This design was run with a modified .lib file in place of the original IHP SG13G2 PDK's. Gate delays, capacitances and power were changed (see the excerpt below), so these are not the results of the original IHP SG13G2. The PDK's .lef, .gds and wire RC files are unchanged.

==> src/rtl/adder_pkg.sv <==
// Shared types for the sequential accumulator:
// FSM state encoding and the add/subtract mode constants.
package adder_pkg;

  typedef enum logic [1:0] {
    S_IDLE  = 2'd0,
    S_ACCUM = 2'd1,
    S_DONE  = 2'd2
  } state_t;

  localparam logic MODE_ADD = 1'b0;
  localparam logic MODE_SUB = 1'b1;

endpackage

==> src/rtl/carry_lookahead_adder.sv <==
// WIDTH-bit carry-lookahead adder with carry-out and
// two's-complement overflow.
module carry_lookahead_adder #(
  parameter int WIDTH = 8
) (
  input  logic [WIDTH-1:0] a,
  input  logic [WIDTH-1:0] b,
  input  logic             cin,
  output logic [WIDTH-1:0] sum,
  output logic             cout,
  output logic             ovf
);

  logic [WIDTH-1:0] w_g;
  logic [WIDTH-1:0] w_p;
  logic [WIDTH:0]   w_c;
  logic             w_pp;

  assign w_g = a & b;
  assign w_p = a ^ b;

  // Each carry is expanded from generate/propagate terms
  // rather than chained from the previous carry.
  always_comb begin
    w_c    = '0;
    w_pp   = 1'b0;
    w_c[0] = cin;
    for (int i = 0; i < WIDTH; i++) begin
      w_c[i+1] = w_g[i];
      w_pp     = w_p[i];
      for (int j = i - 1; j >= 0; j--) begin
        w_c[i+1] = w_c[i+1] | (w_pp & w_g[j]);
        w_pp     = w_pp & w_p[j];
      end
      w_c[i+1] = w_c[i+1] | (w_pp & cin);
    end
  end

  assign sum  = w_p ^ w_c[WIDTH-1:0];
  assign cout = w_c[WIDTH];
  assign ovf  = w_c[WIDTH] ^ w_c[WIDTH-1];

endmodule

==> src/rtl/sequential_accumulator.sv <==
// Accumulates OPERANDS values over a valid/ready stream,
// adding or subtracting, with sticky carry/borrow and overflow.
module sequential_accumulator
  import adder_pkg::*;
#(
  parameter int WIDTH    = 8,
  parameter int OPERANDS = 4
) (
  input  logic             clock,
  input  logic             reset,
  input  logic             start,
  input  logic             mode,
  input  logic             carry_in,
  input  logic             in_valid,
  input  logic [WIDTH-1:0] in_data,
  output logic             in_ready,
  output logic [WIDTH-1:0] result,
  output logic             carry_out,
  output logic             overflow,
  output logic             busy,
  output logic             done
);

  localparam int CW = $clog2(OPERANDS);

  state_t           r_state;
  state_t           w_next;
  logic             r_mode;
  logic             r_cin;
  logic [CW-1:0]    r_cnt;
  logic [WIDTH-1:0] r_acc;
  logic [WIDTH-1:0] r_result;
  logic             r_sc;
  logic             r_sv;
  logic             r_carry;
  logic             r_ovf;

  logic             w_hs;
  logic             w_first;
  logic             w_last;
  logic [WIDTH-1:0] w_b;
  logic             w_cin;
  logic [WIDTH-1:0] w_sum;
  logic             w_cout;
  logic             w_ovf;
  logic [WIDTH-1:0] w_acc_next;
  logic             w_step_c;
  logic             w_step_v;

  always_ff @(posedge clock or posedge reset) begin
    if (reset) r_state <= S_IDLE;
    else       r_state <= w_next;
  end

  always_comb begin
    w_next   = r_state;
    in_ready = 1'b0;
    busy     = 1'b0;
    done     = 1'b0;
    unique case (r_state)
      S_IDLE: begin
        if (start) w_next = S_ACCUM;
      end
      S_ACCUM: begin
        in_ready = 1'b1;
        busy     = 1'b1;
        if (in_valid && w_last) w_next = S_DONE;
      end
      S_DONE: begin
        busy   = 1'b1;
        done   = 1'b1;
        w_next = S_IDLE;
      end
      default: w_next = S_IDLE;
    endcase
  end

  assign w_hs    = in_valid & in_ready;
  assign w_first = (r_cnt == '0);
  assign w_last  = (r_cnt == CW'(OPERANDS - 1));

  // Subtract is acc + ~x + 1; carry_in only feeds the first add step.
  assign w_b   = (r_mode == MODE_SUB) ? ~in_data : in_data;
  assign w_cin = (r_mode == MODE_SUB) ? 1'b1
               : (r_cnt == CW'(1)) & r_cin;

  carry_lookahead_adder #(
    .WIDTH(WIDTH)
  ) u_cla (
    .a   (r_acc),
    .b   (w_b),
    .cin (w_cin),
    .sum (w_sum),
    .cout(w_cout),
    .ovf (w_ovf)
  );

  assign w_acc_next = w_first ? in_data : w_sum;
  assign w_step_c   = ~w_first &
                      ((r_mode == MODE_SUB) ? ~w_cout : w_cout);
  assign w_step_v   = ~w_first & w_ovf;

  always_ff @(posedge clock or posedge reset) begin
    if (reset) begin
      r_mode   <= MODE_ADD;
      r_cin    <= 1'b0;
      r_cnt    <= '0;
      r_acc    <= '0;
      r_sc     <= 1'b0;
      r_sv     <= 1'b0;
      r_result <= '0;
      r_carry  <= 1'b0;
      r_ovf    <= 1'b0;
    end else begin
      if (r_state == S_IDLE && start) begin
        r_mode <= mode;
        r_cin  <= carry_in;
        r_cnt  <= '0;
        r_sc   <= 1'b0;
        r_sv   <= 1'b0;
      end
      if (w_hs) begin
        r_acc <= w_acc_next;
        r_sc  <= r_sc | w_step_c;
        r_sv  <= r_sv | w_step_v;
        r_cnt <= w_last ? '0 : r_cnt + CW'(1);
        // Outputs load here so they are valid during the done pulse.
        if (w_last) begin
          r_result <= w_acc_next;
          r_carry  <= r_sc | w_step_c;
          r_ovf    <= r_sv | w_step_v;
        end
      end
    end
  end

  assign result    = r_result;
  assign carry_out = r_carry;
  assign overflow  = r_ovf;

endmodule

==> config.mk <==
export PLATFORM = ihp-sg13g2
export DESIGN_NAME = sequential_accumulator
export DESIGN_NICKNAME = d
export VERILOG_FILES = /design/src/rtl/adder_pkg.sv /design/src/rtl/carry_lookahead_adder.sv /design/src/rtl/sequential_accumulator.sv
export SDC_FILE = /design/constraint.sdc
export NUM_CORES = 1
export LEC_CHECK = 0
export BUFFER_PORTS_ARGS = -buffer_cell sg13g2_buf_2
export CAP_MARGIN = 20
export CORE_MARGIN = 25
export CORE_UTILIZATION = 57
export DETAILED_ROUTE_END_ITERATION = 10
export GPL_TIMING_DRIVEN = 0
export LIB_FILES = /design/modified/sg13g2_stdcell_typ_1p20V_25C.lib
export PLACE_DENSITY = 0.83
export REMOVE_ABC_BUFFERS = 1
export SLEW_MARGIN = 0
export SYNTH_ARGS = -nofsm -noshare
export SYNTH_HDL_FRONTEND = slang
export SYNTH_HIERARCHICAL = 1
export SYNTH_SLANG_ARGS = --single-unit
export TNS_END_PERCENT = 20
==> constraint.sdc <==
create_clock -name clock -period 3.2 [get_ports clock]
set_clock_uncertainty 0.05 [all_clocks]
set_input_delay 0.48 -clock clock [delete_from_list [all_inputs] [get_ports clock]]
set_output_delay 0.48 -clock clock [all_outputs]
set_load 0.01 [all_outputs]
==> ihp-sg13g2_excerpts/config.mk <==
# Excerpt of ihp-sg13g2/config.mk
# A value set with ?= is a default, which the design's own settings replace.
export DONT_USE_CELLS += \
sg13g2_lgcp_1 \
sg13g2_sighold \
sg13g2_slgcp_1 \
sg13g2_dfrbp_2
export MIN_ROUTING_LAYER    ?= Metal2
export MAX_ROUTING_LAYER    ?= Metal5
==> ihp-sg13g2_excerpts/tech.lef <==
# Excerpt of ihp-sg13g2/lef/sg13g2_tech.lef
LAYER Metal1
  TYPE ROUTING ;
  DIRECTION HORIZONTAL ;
  PITCH 0.42 ;
  WIDTH 0.16 ;
END Metal1
LAYER Metal2
  TYPE ROUTING ;
  DIRECTION VERTICAL ;
  PITCH 0.48 ;
  WIDTH 0.20 ;
END Metal2
LAYER Metal3
  TYPE ROUTING ;
  DIRECTION HORIZONTAL ;
  PITCH 0.42 ;
  WIDTH 0.20 ;
END Metal3
LAYER Metal4
  TYPE ROUTING ;
  DIRECTION VERTICAL ;
  PITCH 0.48 ;
  WIDTH 0.20 ;
END Metal4
LAYER Metal5
  TYPE ROUTING ;
  DIRECTION HORIZONTAL ;
  PITCH 0.42 ;
  WIDTH 0.20 ;
END Metal5
# Excerpt of ihp-sg13g2/lef/sg13g2_stdcell.lef
SITE CoreSite
  CLASS CORE ;
  SIZE 0.48 BY 3.78 ;
END CoreSite
==> ihp-sg13g2_excerpts/setRC.tcl <==
# Excerpt of ihp-sg13g2/setRC.tcl
# Resistance in kohm and capacitance in pF, per um of wire. Final timing uses extracted values instead.
set_layer_rc -layer Metal2 -resistance 2.53519E-03 -capacitance 1.69121E-04
set_layer_rc -layer Metal3 -resistance 1.54329E-03 -capacitance 1.82832E-04
set_layer_rc -layer Metal4 -resistance 6.31424E-04 -capacitance 1.66454E-04
set_layer_rc -layer Metal5 -resistance 6.84051E-04 -capacitance 8.57431E-05
set_wire_rc -signal -resistance 2.07259E-03 -capacitance 1.73072E-04
set_wire_rc -clock -resistance 2.48603E-03 -capacitance 1.44812E-04
==> ihp-sg13g2_excerpts/modified/cells.lib <==
/* modified .lib: these are not the original PDK's values */
/* An excerpt, not the whole library; the values are the modified ones that the flow read. It holds,
   for a selection of cell families, the type with the most total area after synthesis of the first
   run. Some cells of the worst setup path after synthesis of the first run are included. Some of
   that path's arcs have their delay table, with only the index points near the path's slews and
   loads. Where several tables fit an arc's edges, the slowest sets its delay; tables that set no
   delay on this path are left out. Further tables are examples, with their first few index points
   only. Other cells, attributes and tables are omitted. */
/* /design/modified/sg13g2_stdcell_typ_1p20V_25C.lib (modified) */
library (sg13g2_stdcell_typ_1p20V_25C) {
  delay_model : table_lookup;
  capacitive_load_unit (1,pf);
  leakage_power_unit : "1pW";
  time_unit : "1ns";
  voltage_unit : "1V";
  input_threshold_pct_fall : 50;
  input_threshold_pct_rise : 50;
  nom_voltage : 1.2;
  output_threshold_pct_fall : 50;
  output_threshold_pct_rise : 50;
  slew_lower_threshold_pct_fall : 20;
  slew_lower_threshold_pct_rise : 20;
  slew_upper_threshold_pct_fall : 80;
  slew_upper_threshold_pct_rise : 80;
  power_lut_template (POWER_7x7ds1) {
    variable_1 : input_transition_time;
    variable_2 : total_output_net_capacitance;
  }
  lu_table_template (TIMING_DELAY_7x7ds1) {
    variable_1 : input_net_transition;
    variable_2 : total_output_net_capacitance;
  }
  power_lut_template (passive_POWER_7x1ds1) {
    variable_1 : input_transition_time;
  }
  cell (sg13g2_a21o_1) {
    area : 12.7008;
    cell_leakage_power : 74.3991;
    pin (X) {
      direction : "output";
      function : "((A1*A2)+B1)";
    }
    pin (A1) {
      direction : "input";
      capacitance : 0.00239147;
    }
    pin (A2) {
      direction : "input";
      capacitance : 0.00247046;
    }
    pin (B1) {
      direction : "input";
      capacitance : 0.00231583;
    }
  }
  cell (sg13g2_a221oi_1) {
    area : 14.5152;
    pin (Y) {
      direction : "output";
      function : "!((A1*A2)+(B1*B2)+C1)";
      timing () {
        related_pin : "A2";
        timing_sense : negative_unate;
        timing_type : combinational;
        when : "(A1 * B1 * !B2 * !C1)";
        cell_rise (TIMING_DELAY_7x7ds1) {
          index_1 ("0.0186, 0.0966");
          index_2 ("0.001, 0.0234");
          values ( \
            "0.209959, 0.563354", \
            "0.263532, 0.619151" \
          );
        }
      }
    }
    pin (A1) {
      direction : "input";
      capacitance : 0.00261056;
    }
    pin (A2) {
      direction : "input";
      capacitance : 0.00264217;
    }
    pin (B1) {
      direction : "input";
      capacitance : 0.00257359;
    }
    pin (B2) {
      direction : "input";
      capacitance : 0.00265812;
    }
    pin (C1) {
      direction : "input";
      capacitance : 0.00251319;
    }
  }
  cell (sg13g2_and2_1) {
    area : 9.072;
    cell_leakage_power : 48.1635;
    pin (X) {
      direction : "output";
      function : "(A*B)";
      timing () {
        related_pin : "A";
        timing_sense : positive_unate;
        timing_type : combinational;
        cell_rise (TIMING_DELAY_7x7ds1) {
          index_1 ("0.0186, 0.0966, 0.174");
          index_2 ("0.001, 0.0234, 0.039");
          values ( \
            "0.0676235, 0.137784, 0.182361", \
            "0.100457, 0.17161, 0.216109", \
            "0.122003, 0.193999, 0.238729" \
          );
        }
      }
    }
    pin (A) {
      direction : "input";
      capacitance : 0.00256799;
    }
    pin (B) {
      direction : "input";
      capacitance : 0.00256148;
    }
  }
  cell (sg13g2_buf_1) {
    area : 7.2576;
    pin (X) {
      direction : "output";
      function : "A";
      timing () {
        related_pin : "A";
        timing_sense : positive_unate;
        timing_type : combinational;
        cell_rise (TIMING_DELAY_7x7ds1) {
          index_1 ("0.0186, 0.0966");
          index_2 ("0.039, 0.0648");
          values ( \
            "0.171602, 0.249285", \
            "0.208305, 0.285865" \
          );
        }
      }
    }
    pin (A) {
      direction : "input";
      capacitance : 0.00185598;
    }
  }
  cell (sg13g2_buf_8) {
    area : 23.5872;
    cell_leakage_power : 297.857;
    pin (X) {
      direction : "output";
      function : "A";
    }
    pin (A) {
      direction : "input";
      capacitance : 0.00702394;
    }
  }
  cell (sg13g2_dfrbpq_1) {
    area : 48.9888;
    cell_leakage_power : 326.73;
    pin (Q) {
      direction : "output";
      function : "IQ";
      timing () {
        related_pin : "CLK";
        timing_sense : non_unate;
        timing_type : rising_edge;
        cell_rise (TIMING_DELAY_7x7ds1) {
          index_1 ("0.0186, 0.0966");
          index_2 ("0.001, 0.0234, 0.039");
          values ( \
            "0.211021, 0.299101, 0.357577", \
            "0.261742, 0.350598, 0.409231" \
          );
        }
      }
    }
    pin (CLK) {
      direction : "input";
      capacitance : 0.00307434;
      internal_power () {
        rise_power (passive_POWER_7x1ds1) {
          index_1 ("0.0186, 0.0966, 0.174");
          values ( \
            "0.00673855, 0.0065029, 0.00651901" \
          );
        }
      }
    }
    pin (D) {
      direction : "input";
      capacitance : 0.00157578;
    }
    pin (RESET_B) {
      direction : "input";
      capacitance : 0.00564619;
    }
    ff (IQ,IQN) {
      clear : "RESET_B'";
      clocked_on : "CLK";
      next_state : "D";
    }
  }
  cell (sg13g2_inv_1) {
    area : 5.4432;
    cell_leakage_power : 31.5016;
    pin (Y) {
      direction : "output";
      function : "!(A)";
      timing () {
        related_pin : "A";
        timing_sense : negative_unate;
        timing_type : combinational;
        cell_rise (TIMING_DELAY_7x7ds1) {
          index_1 ("0.0186, 0.0966");
          index_2 ("0.001, 0.0234");
          values ( \
            "0.0226212, 0.0933866", \
            "0.0438167, 0.140117" \
          );
        }
      }
    }
    pin (A) {
      direction : "input";
      capacitance : 0.00243733;
    }
  }
  cell (sg13g2_mux2_1) {
    area : 18.144;
    cell_leakage_power : 157.657;
    pin (X) {
      direction : "output";
      function : "(!S*A0)+(S*A1)";
      internal_power () {
        related_pin : "S";
        rise_power (POWER_7x7ds1) {
          index_1 ("0.0186, 0.0966, 0.174");
          index_2 ("0.001, 0.0234");
          values ( \
            "0.00707988, 0.00737675", \
            "0.00700864, 0.00729045", \
            "0.0069843, 0.00721089" \
          );
        }
      }
    }
    pin (A0) {
      direction : "input";
      capacitance : 0.00280836;
    }
    pin (A1) {
      direction : "input";
      capacitance : 0.00291346;
    }
    pin (S) {
      direction : "input";
      capacitance : 0.00510081;
    }
  }
  cell (sg13g2_mux2_2) {
    area : 19.9584;
    pin (X) {
      direction : "output";
      function : "(!S*A0)+(S*A1)";
      timing () {
        related_pin : "S";
        timing_sense : negative_unate;
        timing_type : combinational;
        when : "(A0 * !A1)";
        cell_fall (TIMING_DELAY_7x7ds1) {
          index_1 ("0.174, 0.3294");
          index_2 ("0.001, 0.0468");
          values ( \
            "0.242525, 0.331402", \
            "0.277151, 0.365978" \
          );
        }
      }
    }
    pin (A0) {
      direction : "input";
      capacitance : 0.0027998;
    }
    pin (A1) {
      direction : "input";
      capacitance : 0.00290402;
    }
    pin (S) {
      direction : "input";
      capacitance : 0.0050926;
    }
  }
  cell (sg13g2_nand2_1) {
    area : 7.2576;
    cell_leakage_power : 60.1217;
    pin (Y) {
      direction : "output";
      function : "!(A*B)";
      timing () {
        related_pin : "B";
        timing_sense : negative_unate;
        timing_type : combinational;
        cell_fall (TIMING_DELAY_7x7ds1) {
          index_1 ("0.0186, 0.0966, 0.174");
          index_2 ("0.001, 0.0234");
          values ( \
            "0.0389176, 0.142274", \
            "0.0662608, 0.183217", \
            "0.082108, 0.217958" \
          );
        }
      }
    }
    pin (A) {
      direction : "input";
      capacitance : 0.00291479;
    }
    pin (B) {
      direction : "input";
      capacitance : 0.0030079;
    }
  }
  cell (sg13g2_nor2_1) {
    area : 7.2576;
    cell_leakage_power : 62.1926;
    pin (Y) {
      direction : "output";
      function : "!(A+B)";
    }
    pin (A) {
      direction : "input";
      capacitance : 0.00273661;
    }
    pin (B) {
      direction : "input";
      capacitance : 0.00262715;
    }
  }
  cell (sg13g2_nor3_1) {
    area : 9.072;
    pin (Y) {
      direction : "output";
      function : "!(A+B+C)";
      timing () {
        related_pin : "C";
        timing_sense : negative_unate;
        timing_type : combinational;
        cell_fall (TIMING_DELAY_7x7ds1) {
          index_1 ("0.3294, 0.6408");
          index_2 ("0.001, 0.0234, 0.039");
          values ( \
            "0.08723, 0.237684, 0.301457", \
            "0.109185, 0.32383, 0.411014" \
          );
        }
      }
    }
    pin (A) {
      direction : "input";
      capacitance : 0.00270988;
    }
    pin (B) {
      direction : "input";
      capacitance : 0.00272003;
    }
    pin (C) {
      direction : "input";
      capacitance : 0.00260888;
    }
  }
  cell (sg13g2_o21ai_1) {
    area : 9.072;
    cell_leakage_power : 46.8568;
    pin (Y) {
      direction : "output";
      function : "!((A1+A2)*B1)";
      timing () {
        related_pin : "B1";
        timing_sense : negative_unate;
        timing_type : combinational;
        when : "(!A1 * A2)";
        cell_fall (TIMING_DELAY_7x7ds1) {
          index_1 ("0.174, 0.3294, 0.6408");
          index_2 ("0.001, 0.0234");
          values ( \
            "0.0648508, 0.206604", \
            "0.0795376, 0.260734", \
            "0.0984802, 0.338807" \
          );
        }
      }
    }
    pin (A1) {
      direction : "input";
      capacitance : 0.00350641;
    }
    pin (A2) {
      direction : "input";
      capacitance : 0.00347422;
    }
    pin (B1) {
      direction : "input";
      capacitance : 0.00333802;
    }
  }
  cell (sg13g2_or2_1) {
    area : 9.072;
    cell_leakage_power : 74.6817;
    pin (X) {
      direction : "output";
      function : "(A+B)";
      timing () {
        related_pin : "A";
        timing_sense : positive_unate;
        timing_type : combinational;
        cell_rise (TIMING_DELAY_7x7ds1) {
          index_1 ("0.0186, 0.0966");
          index_2 ("0.001, 0.0234, 0.039");
          values ( \
            "0.0879321, 0.190852, 0.258607", \
            "0.145907, 0.249644, 0.317482" \
          );
        }
      }
    }
    pin (A) {
      direction : "input";
      capacitance : 0.002765;
    }
    pin (B) {
      direction : "input";
      capacitance : 0.00257277;
    }
  }
  cell (sg13g2_xnor2_1) {
    area : 14.5152;
    cell_leakage_power : 93.4882;
    pin (Y) {
      direction : "output";
      function : "!(A^B)";
      internal_power () {
        related_pin : "B";
        rise_power (POWER_7x7ds1) {
          index_1 ("0.0186, 0.0966");
          index_2 ("0.001, 0.0234, 0.039");
          values ( \
            "0.00668191, 0.00665414, 0.00650255", \
            "0.00639867, 0.0065311, 0.00649892" \
          );
        }
      }
    }
    pin (A) {
      direction : "input";
      capacitance : 0.004385;
    }
    pin (B) {
      direction : "input";
      capacitance : 0.00396888;
    }
  }
  cell (sg13g2_xor2_1) {
    area : 14.5152;
    pin (X) {
      direction : "output";
      function : "(A^B)";
      timing () {
        related_pin : "A";
        timing_sense : positive_unate;
        timing_type : combinational;
        when : "!B";
        cell_rise (TIMING_DELAY_7x7ds1) {
          index_1 ("0.174, 0.3294");
          index_2 ("0.001, 0.0234");
          values ( \
            "0.213779, 0.425771", \
            "0.272534, 0.483362" \
          );
        }
      }
    }
    pin (A) {
      direction : "input";
      capacitance : 0.00448131;
    }
    pin (B) {
      direction : "input";
      capacitance : 0.00400578;
    }
  }
}
(results with the modified .lib)
Cells and area after synthesis of the first run, for the excerpt's cell types
instances and area
  library cell                   number  area (sq um)
  dfrbpq_1                       26      1273.7
  mux2_1                         28      508.0
  xnor2_1                        12      174.2
  xor2_1                         12      174.2
  o21ai_1                        9       81.6
  nor2_1                         9       65.3
  a21o_1                         5       63.5
  nor3_1                         7       63.5
  a221oi_1                       4       58.1
  nand2_1                        8       58.1
  inv_1                          9       49.0
  buf_8                          2       47.2
  or2_1                          4       36.3
  mux2_2                         1       20.0
  and2_1                         2       18.1
  buf_1                          1       7.3
  types not in the excerpt (16)  35      369.9
  all cells                      174     3068.0

Cell delays on the worst setup path before layout of the first run
No wires, ideal clock.

launch
  kind = register -> register
  launch clock arrival = 0.0000 ns

arc by arc
  library cell  arc     transitions  input slew (ns)  fanout  load (pF)  arc delay (ns)
  dfrbpq_1      CLK->Q  rise->rise   0.0000           2       0.0063     0.2197
  buf_1         A->X    rise->rise   0.0506           10      0.0408     0.1920
  xor2_1        A->X    rise->rise   0.1878           7       0.0208     0.4061
  nor3_1        C->Y    rise->fall   0.3303           2       0.0052     0.1153
  a221oi_1      A2->Y   fall->rise   0.0949           5       0.0147     0.4800
  o21ai_1       B1->Y   rise->fall   0.4449           2       0.0070     0.1406
  a22oi_1       B2->Y   fall->rise   0.1204           2       0.0096     0.2433
  mux2_2        S->X    rise->fall   0.2547           1       0.0032     0.2649
  o21ai_1       B1->Y   fall->rise   0.0427           2       0.0068     0.0574
  nand2_1       B->Y    rise->fall   0.1142           1       0.0029     0.0800
  mux2_1        A1->X   fall->fall   0.0444           1       0.0016     0.1237

end of the path
  arrival = 2.3230 ns
  data required time = 2.9831 ns
  slack = 0.6602 ns

(results with the modified .lib)
==> flow_metrics.tcl, run 1 <==
set metrics [dict create \
    status "completed" \
    setup_viol 0 \
    cp_common_cell "o21ai_1" \
    die_w_um 123 \
    cts_tree "built" \
    regArea_mm2 0.00127 \
    worst_pin_slew_ns 0.458 \
    initial_core_util_pct 58.9 \
    synth-simple-area-share_pct 15.9 \
    drc_errors 0 \
    slowest_delay_ns 0.42 \
    grt_max_degree 9 \
    fin_setup_tns_ns 0 \
    grt_pass1_wl_um 9230 \
    cp.buffers_inverters 1 \
    crit_path_max_fanout 8 \
    drive_gt1_share_pct 19.0 \
    grt-ovfl-total 0 \
    yosys_warnings 4 \
    syn-cell-area_mm2 0.00307 \
    ys_ff_latch 26 \
    clk_latency_ns 0.22 \
    gp_congestion 0.494 \
    min_period_ns 2.96 \
    syn_avg_cell_area_um2 17.6 \
    synth_mux_area_share_pct 17.2 \
    n_antenna_cell 0 \
    dr_total_vias 1448 \
    grt_usage_pct 5.29 \
    vias_per_cell 6.86 \
    synth_common_cells "mux2_1, dfrbpq_1, xnor2_1, xor2_1" \
    r2r_slack_ns 0.24 \
    num-fill-cells 245 \
    slew_viol_final 0 \
    cts_resized 0 \
    cp-start-kind "flop" \
    path_class "flop to flop" \
    cts_root_buf "buf_4" \
    antenna_found_initial 0 \
    cap_violations 0 \
    critPathTopFamily "compound AO/OA/AOI/OAI gates" \
    htreeDepth 2 \
    ctsLongestPathBuffers 2 \
    cp.arrival_ns 2.98 \
    cts_made_buffers 5 \
    netlist_top_cells_area "dfrbpq_1, mux2_1, xnor2_1, xor2_1, o21ai_1" \
    min_path_type "flop to flop" \
    io_pins 27 \
    dr.pass1.iters 4 \
    post-dp-hpwl_um 4560 \
    die_height_um 123 \
    synthCells 174 \
    cts_hold_buf 0 \
    min_path_cells 1 \
    endpoint_kind "flop" \
    tap_cells 0 \
    drt-total-wl_um 5750 \
    antenna_left 0 \
    synth-seq-area-share_pct 41.5 \
    synth_xor_area_share_pct 11.4 \
    rsz0062_at_grt "false" \
    core_mm2 0.00521 \
    dieArea_mm2 0.0152 \
    drv_fanout 0 \
    yosysMostFrequentCell "mux2_1" \
    synth_flop_cell "dfrbpq_1" \
    synth.distinct_cells 32 \
    min_period_over_period_pct 92.5 \
    path_clk_slew_ns 0.06 \
    cp.depth 10 \
    finalHoldViolations 0 \
    slew_headroom_pct 81.8 \
    grt_pass1_vias 1417 \
    rows 19 \
    fin_nets 225 \
    required_ns 3.22 \
    crit_slowest_cell "xor2_1" \
    max_freq_ghz 0.338 \
    port_buffers 26 \
    multiInputGateArea_mm2 0.00166 \
    syn2layout_area_growth_pct 10.6 \
    synth_comb_area_leader "multiplexers" \
    drtIter0Drc 173 \
    crit_chain "buf_1, xor2_1, a21oi_1, nor3_1, o21ai_1, a22oi_1, mux2_2, o21ai_1, nand2_1, mux2_1" \
    wl_per_cell_um 27.3 \
    synth_compound_area_share_pct 9.57 \
    clock_sinks 26 \
    synth_top_area_cell "dfrbpq_1" \
    synth_top_area_share_pct 41.5 \
    rr_worst_depth 10 \
]
## registers in the layout (all words and copies together), names as in the netlist
name / count
result: 8
r_acc: 8
r_state: 2
overflow: 1
carry_out: 1
r_cin: 1
r_sv: 1
r_mode: 1
r_cnt: 2
r_sc: 1
## metal layers
metal   routed length (um)  vias up  GRT usage, %
Metal1                   -      701             -
Metal3                2290       83          7.21
Metal2                3120      662          14.7
Metal5                   5        -             0
Metal4                 338        2         0.179
## worst paths after layout
| path | startpoint | to |
|---|---|---|
| max | r_mode | overflow |
| min | result[3] | result[3] |
| max reg2reg | r_mode | overflow |
| min reg2reg | result[3] | result[3] |
| max in group asynchronous | reset | carry_out |
| min in group asynchronous | reset | result[2] |
## cell usage in the layout, fill, tap and decap left out, types with 5 or more instances in the layout
cell      instances
buf_4             7
dfrbpq_1         26
o21ai_1           9
nor2_1            9
inv_1             9
xor2_1           12
nand2b_1          5
nand2_1           8
xnor2_1          12
buf_2            27
nor3_1            7
buf_1             9
a22oi_1           5
a21o_1            5
mux2_1           28
## cell type report
| type | count | area share [%] |
|---|---|---|
| inverter | 9 | 1.44 |
| sequential | 26 | 37.5 |
| clock buffer | 7 | 2.99 |
| timing repair buffer | 36 | 9.14 |
| multi-input combinational | 133 | 48.9 |
## timing repair
item | 4_1_cts | 5_1_grt
setup buffers | 0 | 1
endpoints found under the hold margin | 0 | 0
endpoints found under the setup margin | 0 | 6
## per-stage QoR
stage               utilization (%)  hold WS (ns)  area (um2)  setup WS (ns)  std cells
detailed placement             63.1         0.355        3280          0.146        203
finish                         65.2         0.370        3390          0.240        211
CTS                            65.0         0.376        3380          0.129        210
floorplan                         -         0.336        2980          0.634        168
global placement               61.8         0.348        3220          0.213        194
global route                   65.2         0.397        3390       0.000564        211
## cell families (layout without fill, tap and decap cells)
group	count (synthesis)	count (layout)
AND/OR/NAND/NOR	53	53
XOR/XNOR	24	24
multiplexers	29	29
AO/OA/AOI/OAI	27	27
buffers and inverters	15	52
flip-flops	26	26
Power of run 1 is not shown: default switching activity piles up to over one toggle a cycle in this logic, so the estimate is an artifact.
==> inputs of run 2 (changes only) <==
--- a/config.mk
+++ b/config.mk
@@ -7,16 +7,16 @@
 export LEC_CHECK = 0
 export BUFFER_PORTS_ARGS = -buffer_cell sg13g2_buf_2
 export CAP_MARGIN = 20
+export CORE_ASPECT_RATIO = 1.5
 export CORE_MARGIN = 25
-export CORE_UTILIZATION = 57
+export CORE_UTILIZATION = 50
 export DETAILED_ROUTE_END_ITERATION = 10
 export GPL_TIMING_DRIVEN = 0
 export LIB_FILES = /design/modified/sg13g2_stdcell_typ_1p20V_25C.lib
-export PLACE_DENSITY = 0.83
+export PLACE_DENSITY = 0.73
 export REMOVE_ABC_BUFFERS = 1
 export SLEW_MARGIN = 0
 export SYNTH_ARGS = -nofsm -noshare
 export SYNTH_HDL_FRONTEND = slang
-export SYNTH_HIERARCHICAL = 1
 export SYNTH_SLANG_ARGS = --single-unit
 export TNS_END_PERCENT = 20
(results with the modified .lib)
==> flow_metrics.tcl, run 2 <==
set metrics [dict create \
    status "completed" \
    ir_worst_vdd_uv 2890 \
    grt_pass1_wl_um 10400 \
    ys_ff_latch 26 \
    synth-seq-area-share_pct 37.5 \
    cap_violations 0 \
    ctsLongestPathBuffers 2 \
    syn2layout_area_growth_pct 11.8 \
    cts_made_buffers 5 \
    antenna_found_initial 0 \
    dieArea_mm2 0.0177 \
    post-dp-hpwl_um 5070 \
    syn_avg_cell_area_um2 14.4 \
    placedInstanceArea_mm2 0.00362 \
    syn-cell-area_mm2 0.00339 \
    setup_viol 0 \
    cts_hold_buf 0 \
    cp-start-kind "flop" \
    tap_cells 0 \
    antenna_left 0 \
    htreeDepth 2 \
    num-fill-cells 369 \
    synth_common_cells "dfrbpq_1, nor2_1, o21ai_1" \
    multiInputGateArea_mm2 0.00195 \
    layout_commonest_cell "buf_2" \
    path_clk_slew_ns 0.06 \
    dr.pass1.iters 4 \
    yosysMostFrequentCell "dfrbpq_1" \
    die_w_um 117 \
    drc_errors 0 \
    synthCells 235 \
    crit_path_max_fanout 8 \
    cts_tree "built" \
    grt_max_degree 9 \
    wl_per_cell_um 24.1 \
    slew_headroom_pct 79.4 \
    grt_usage_pct 5.30 \
    drt-total-wl_um 6730 \
    path_class "flop to flop" \
    mostFrequentLayoutCells "buf_2, dfrbpq_1, o21ai_1, nor2_1, buf_1" \
    regArea_mm2 0.00127 \
    drv_fanout 0 \
    rsz0062_at_grt "false" \
    final_util_pct 57.9 \
    worst_pin_slew_ns 0.516 \
    fin_area_mm2 0.00379 \
    clk_latency_ns 0.22 \
    yosys_warnings 1 \
    n_antenna_cell 0 \
    dr_total_vias 1807 \
    vias_per_cell 6.48 \
    synth_flop_cell "dfrbpq_1" \
    drtIter0Drc 101 \
    min_period_over_period_pct 92.4 \
    max_freq_ghz 0.338 \
    p_leak_nw 93.4 \
    setup_slack_ns 0.244 \
    endpoint_kind "flop" \
    finalHoldViolations 0 \
    initial_core_util_pct 51.7 \
    grt_pass1_vias 1602 \
    synth_top_area_share_pct 37.5 \
    io_pins 27 \
    fin_nets 293 \
    cp.arrival_ns 2.95 \
    drive_gt1_share_pct 14.3 \
    min_path_type "flop to flop" \
    fin_setup_tns_ns 0 \
    synth_top_area_cell "dfrbpq_1" \
    required_ns 3.19 \
    clock_sinks 26 \
    final_cells 279 \
    grt-ovfl-total 0 \
    min_period_ns 2.96 \
    netlist_top_cells_area "dfrbpq_1, o21ai_1, xnor2_1, mux2_1, nor2_1" \
    die_height_um 151 \
    rows 26 \
    gp_congestion 0.470 \
    cts_root_buf "buf_4" \
    place_ws_ns -0.120 \
    slew_viol_final 0 \
    powerDensity_mw_per_mm2 378 \
    port_buffers 26 \
    synth.distinct_cells 27 \
    place_inst 264 \
    core_mm2 0.00656 \
]
run 2: final cells by class:
class,instances,area share (%)
clock buffer,7,2.68
inverter,11,1.58
multi-input combinational,186,51.4
sequential,26,33.6
timing repair buffer,49,10.8
run 2: critical path, cell delays in order (launching register included):
cell	delay (ns)
dfrbpq_1	0.24
buf_1	0.18
buf_2	0.19
buf_2	0.16
xor2_1	0.25
o21ai_1	0.11
a221oi_1	0.20
a21oi_1	0.14
a221oi_1	0.30
buf_2	0.17
o21ai_1	0.15
a221oi_1	0.36
nor3_2	0.14
a21oi_2	0.13
run 2: cell families after synthesis:
family	synth area share, %
muxes	5.88
and+or+nand+nor	25.8
buffers and inverters	5.35
DFF	37.5
AOI/OAI and AO/OA	16.8
xor gates and xnor gates	8.56
run 2: path summary, 6_finish.rpt:
path                         from        end  slack [ns]  cells past startpoint
setup / recovery           r_mode  carry_out        0.24                     13
hold / removal               r_sc       r_sc        0.34                      2
setup reg to reg           r_mode  carry_out        0.24                     13
hold reg to reg              r_sc       r_sc        0.34                      2
max in group asynchronous   reset       r_sc        1.72                      5
min in group asynchronous   reset  result[2]        0.67                      3
run 2: repair_timing:
action                                  CTS  global route
endpoints found under the setup margin    4             5
gates resized for setup                   0             5
setup buffers                             1             7
pin swaps                                 1             4
run 2: power breakdown:
group	switching (W)	internal, W
clock	0.0000821	0.0000723
sequential	0.0000799	0.000396
combinational	0.000466	0.000336
total	0.000628	0.000805
run 2: stage by stage:
step / hold WS [ns] / total power (W)
after floorplan: 0.299 / 0.00101
after global placement: 0.319 / 0.00119
after detailed placement: 0.318 / 0.00123
after CTS: 0.346 / 0.00140
after global routing: 0.367 / 0.00155
final: 0.341 / 0.00143
run 2: layer usage:
layer | GRT usage [%] | vias to the layer above | wire (um) | share of wire [%]
Metal4 | 0 | 7 | 257 | 3.8
Metal1 | - | 925 | - | -
Metal2 | 15.8 | 813 | 3900 | 58
Metal3 | 6.69 | 62 | 2560 | 38
Metal5 | 0 | - | 14 | 0.21
Power figures use the tool's default switching activity.
==> inputs of run 3 (changes only) <==
--- a/config.mk
+++ b/config.mk
@@ -13,10 +13,11 @@
 export DETAILED_ROUTE_END_ITERATION = 10
 export GPL_TIMING_DRIVEN = 0
 export LIB_FILES = /design/modified/sg13g2_stdcell_typ_1p20V_25C.lib
-export PLACE_DENSITY = 0.73
+export PLACE_DENSITY = 0.74
 export REMOVE_ABC_BUFFERS = 1
 export SLEW_MARGIN = 0
 export SYNTH_ARGS = -nofsm -noshare
 export SYNTH_HDL_FRONTEND = slang
+export SYNTH_HIERARCHICAL = 1
 export SYNTH_SLANG_ARGS = --single-unit
 export TNS_END_PERCENT = 20
(results with the modified .lib)
==> flow_metrics.tcl, run 3 (synthesis gave the netlist of run 1 again) <==
set metrics [dict create \
    port_buffers 26 \
    grt-ovfl-total 0 \
    wl_per_cell_um 27.5 \
    cp_common_cell "nor3_1" \
    tap_cells 0 \
    cp.arrival_ns 2.87 \
    rows 24 \
    num-fill-cells 297 \
    dr.pass1.iters 4 \
    antenna_left 0 \
    grt_pass1_wl_um 9220 \
    die_w_um 114 \
    multiInputGateArea_mm2 0.00167 \
    path_clk_slew_ns 0.06 \
    max_freq_ghz 0.349 \
    cts_tree "built" \
    cp-start-kind "flop" \
    slowest_delay_ns 0.43 \
    dr_total_vias 1387 \
    regArea_mm2 0.00127 \
    die_height_um 146 \
    dieArea_mm2 0.0166 \
    min_period_ns 2.86 \
    min_path_cells 1 \
    rr_worst_depth 10 \
    worstReg2RegEnd "r_sc" \
    min_from "result[6]" \
    gp_congestion 0.517 \
    grt_usage_pct 5.11 \
    grt_pass1_vias 1327 \
    cts_hold_buf 0 \
    mostFrequentLayoutCells "mux2_1, buf_2, dfrbpq_1" \
    slew_viol_final 0 \
    ctsLongestPathBuffers 2 \
    min_path_type "flop to flop" \
    r2r_slack_ns 0.34 \
    cap_violations 0 \
    crit_chain "buf_1, xor2_1, a21oi_2, or3_1, nand2b_1, a221oi_1, nor3_1, xnor2_1, nor3_1, a21o_1" \
    antenna_found_initial 0 \
    cp.buffers_inverters 1 \
    min_period_over_period_pct 89.4 \
    fin_nets 227 \
    cts_made_buffers 5 \
    critPathTopFamily "simple AND/OR/NAND/NOR gates" \
    core_mm2 0.00575 \
    crit_path_max_fanout 8 \
    syn2layout_area_growth_pct 11.5 \
    min_delay_worst_endpoint "result[6]" \
    layout_commonest_cell "mux2_1" \
    endpoint_kind "flop" \
    rsz0062_at_grt "false" \
    drt-total-wl_um 5850 \
    post-dp-hpwl_um 4650 \
    clock_sinks 26 \
    clk_latency_ns 0.21 \
    vias_per_cell 6.51 \
    fin_setup_tns_ns 0 \
    drtIter0Drc 149 \
    timing.hold.ws_ns 0.365 \
    cts_root_buf "buf_4" \
    htreeDepth 2 \
    n_antenna_cell 0 \
    path_class "flop to flop" \
    drv_fanout 0 \
    finalHoldViolations 0 \
    drive_gt1_share_pct 19.7 \
    io_pins 27 \
    drc_errors 0 \
    grt_max_degree 9 \
    worstReg2RegStart "r_mode" \
    final_util_pct 59.5 \
    required_ns 3.21 \
    setup_viol 0 \
    crit_slowest_cell "xor2_1" \
    initial_core_util_pct 53.4 \
    slew_headroom_pct 82.9 \
    status "completed" \
    worst_pin_slew_ns 0.428 \
]
==> run 3: worst max path at each step <==
stage	from	to	slack, ns	cells past startpoint
after global placement	r_mode	r_sc	0.17	8
after global routing	r_mode	r_acc[7]	0.09	10
after CTS	r_mode	r_acc[7]	0.01	9
after detailed placement	r_mode	r_acc[7]	0.03	9
final	r_mode	r_sc	0.34	10
after floorplan	r_mode	r_sc	0.63	8
==> run 3: layer usage <==
layer   wire length [um]  global-route usage (%)  vias to the layer above
Metal5                 0                       0                        -
Metal4               301                   0.167                        0
Metal3              2090                    6.39                       59
Metal2              3450                    14.7                      620
Metal1                 -                       -                      708
==> run 3: through the flow <==
stage / area (um2) / std cells / setup slack [ns]
2_1_floorplan: 2980 / 168 / 0.634
3_3_place_gp: 3220 / 194 / 0.175
3_5_place_dp: 3290 / 204 / 0.0286
4_1_cts: 3390 / 211 / 0.0121
5_1_grt: 3420 / 213 / 0.0929
6_report: 3420 / 213 / 0.338
==> run 3: layout make-up <==
class | count | area share, %
Sequential cell | 26 | 37.2
Timing Repair Buffer | 38 | 9.50
Clock buffer | 7 | 2.97
Multi-Input combinational cell | 133 | 48.9
Inverter | 9 | 1.43
==> run 3: repair_timing <==
| item | 4_1_cts | 5_1_grt |
|---|---|---|
| pin swaps | 1 | 2 |
| setup endpoints to repair | 1 | 6 |
| gates resized for setup | 0 | 2 |
| setup buffers | 0 | 2 |
Power of run 3 is left out for the same reason.
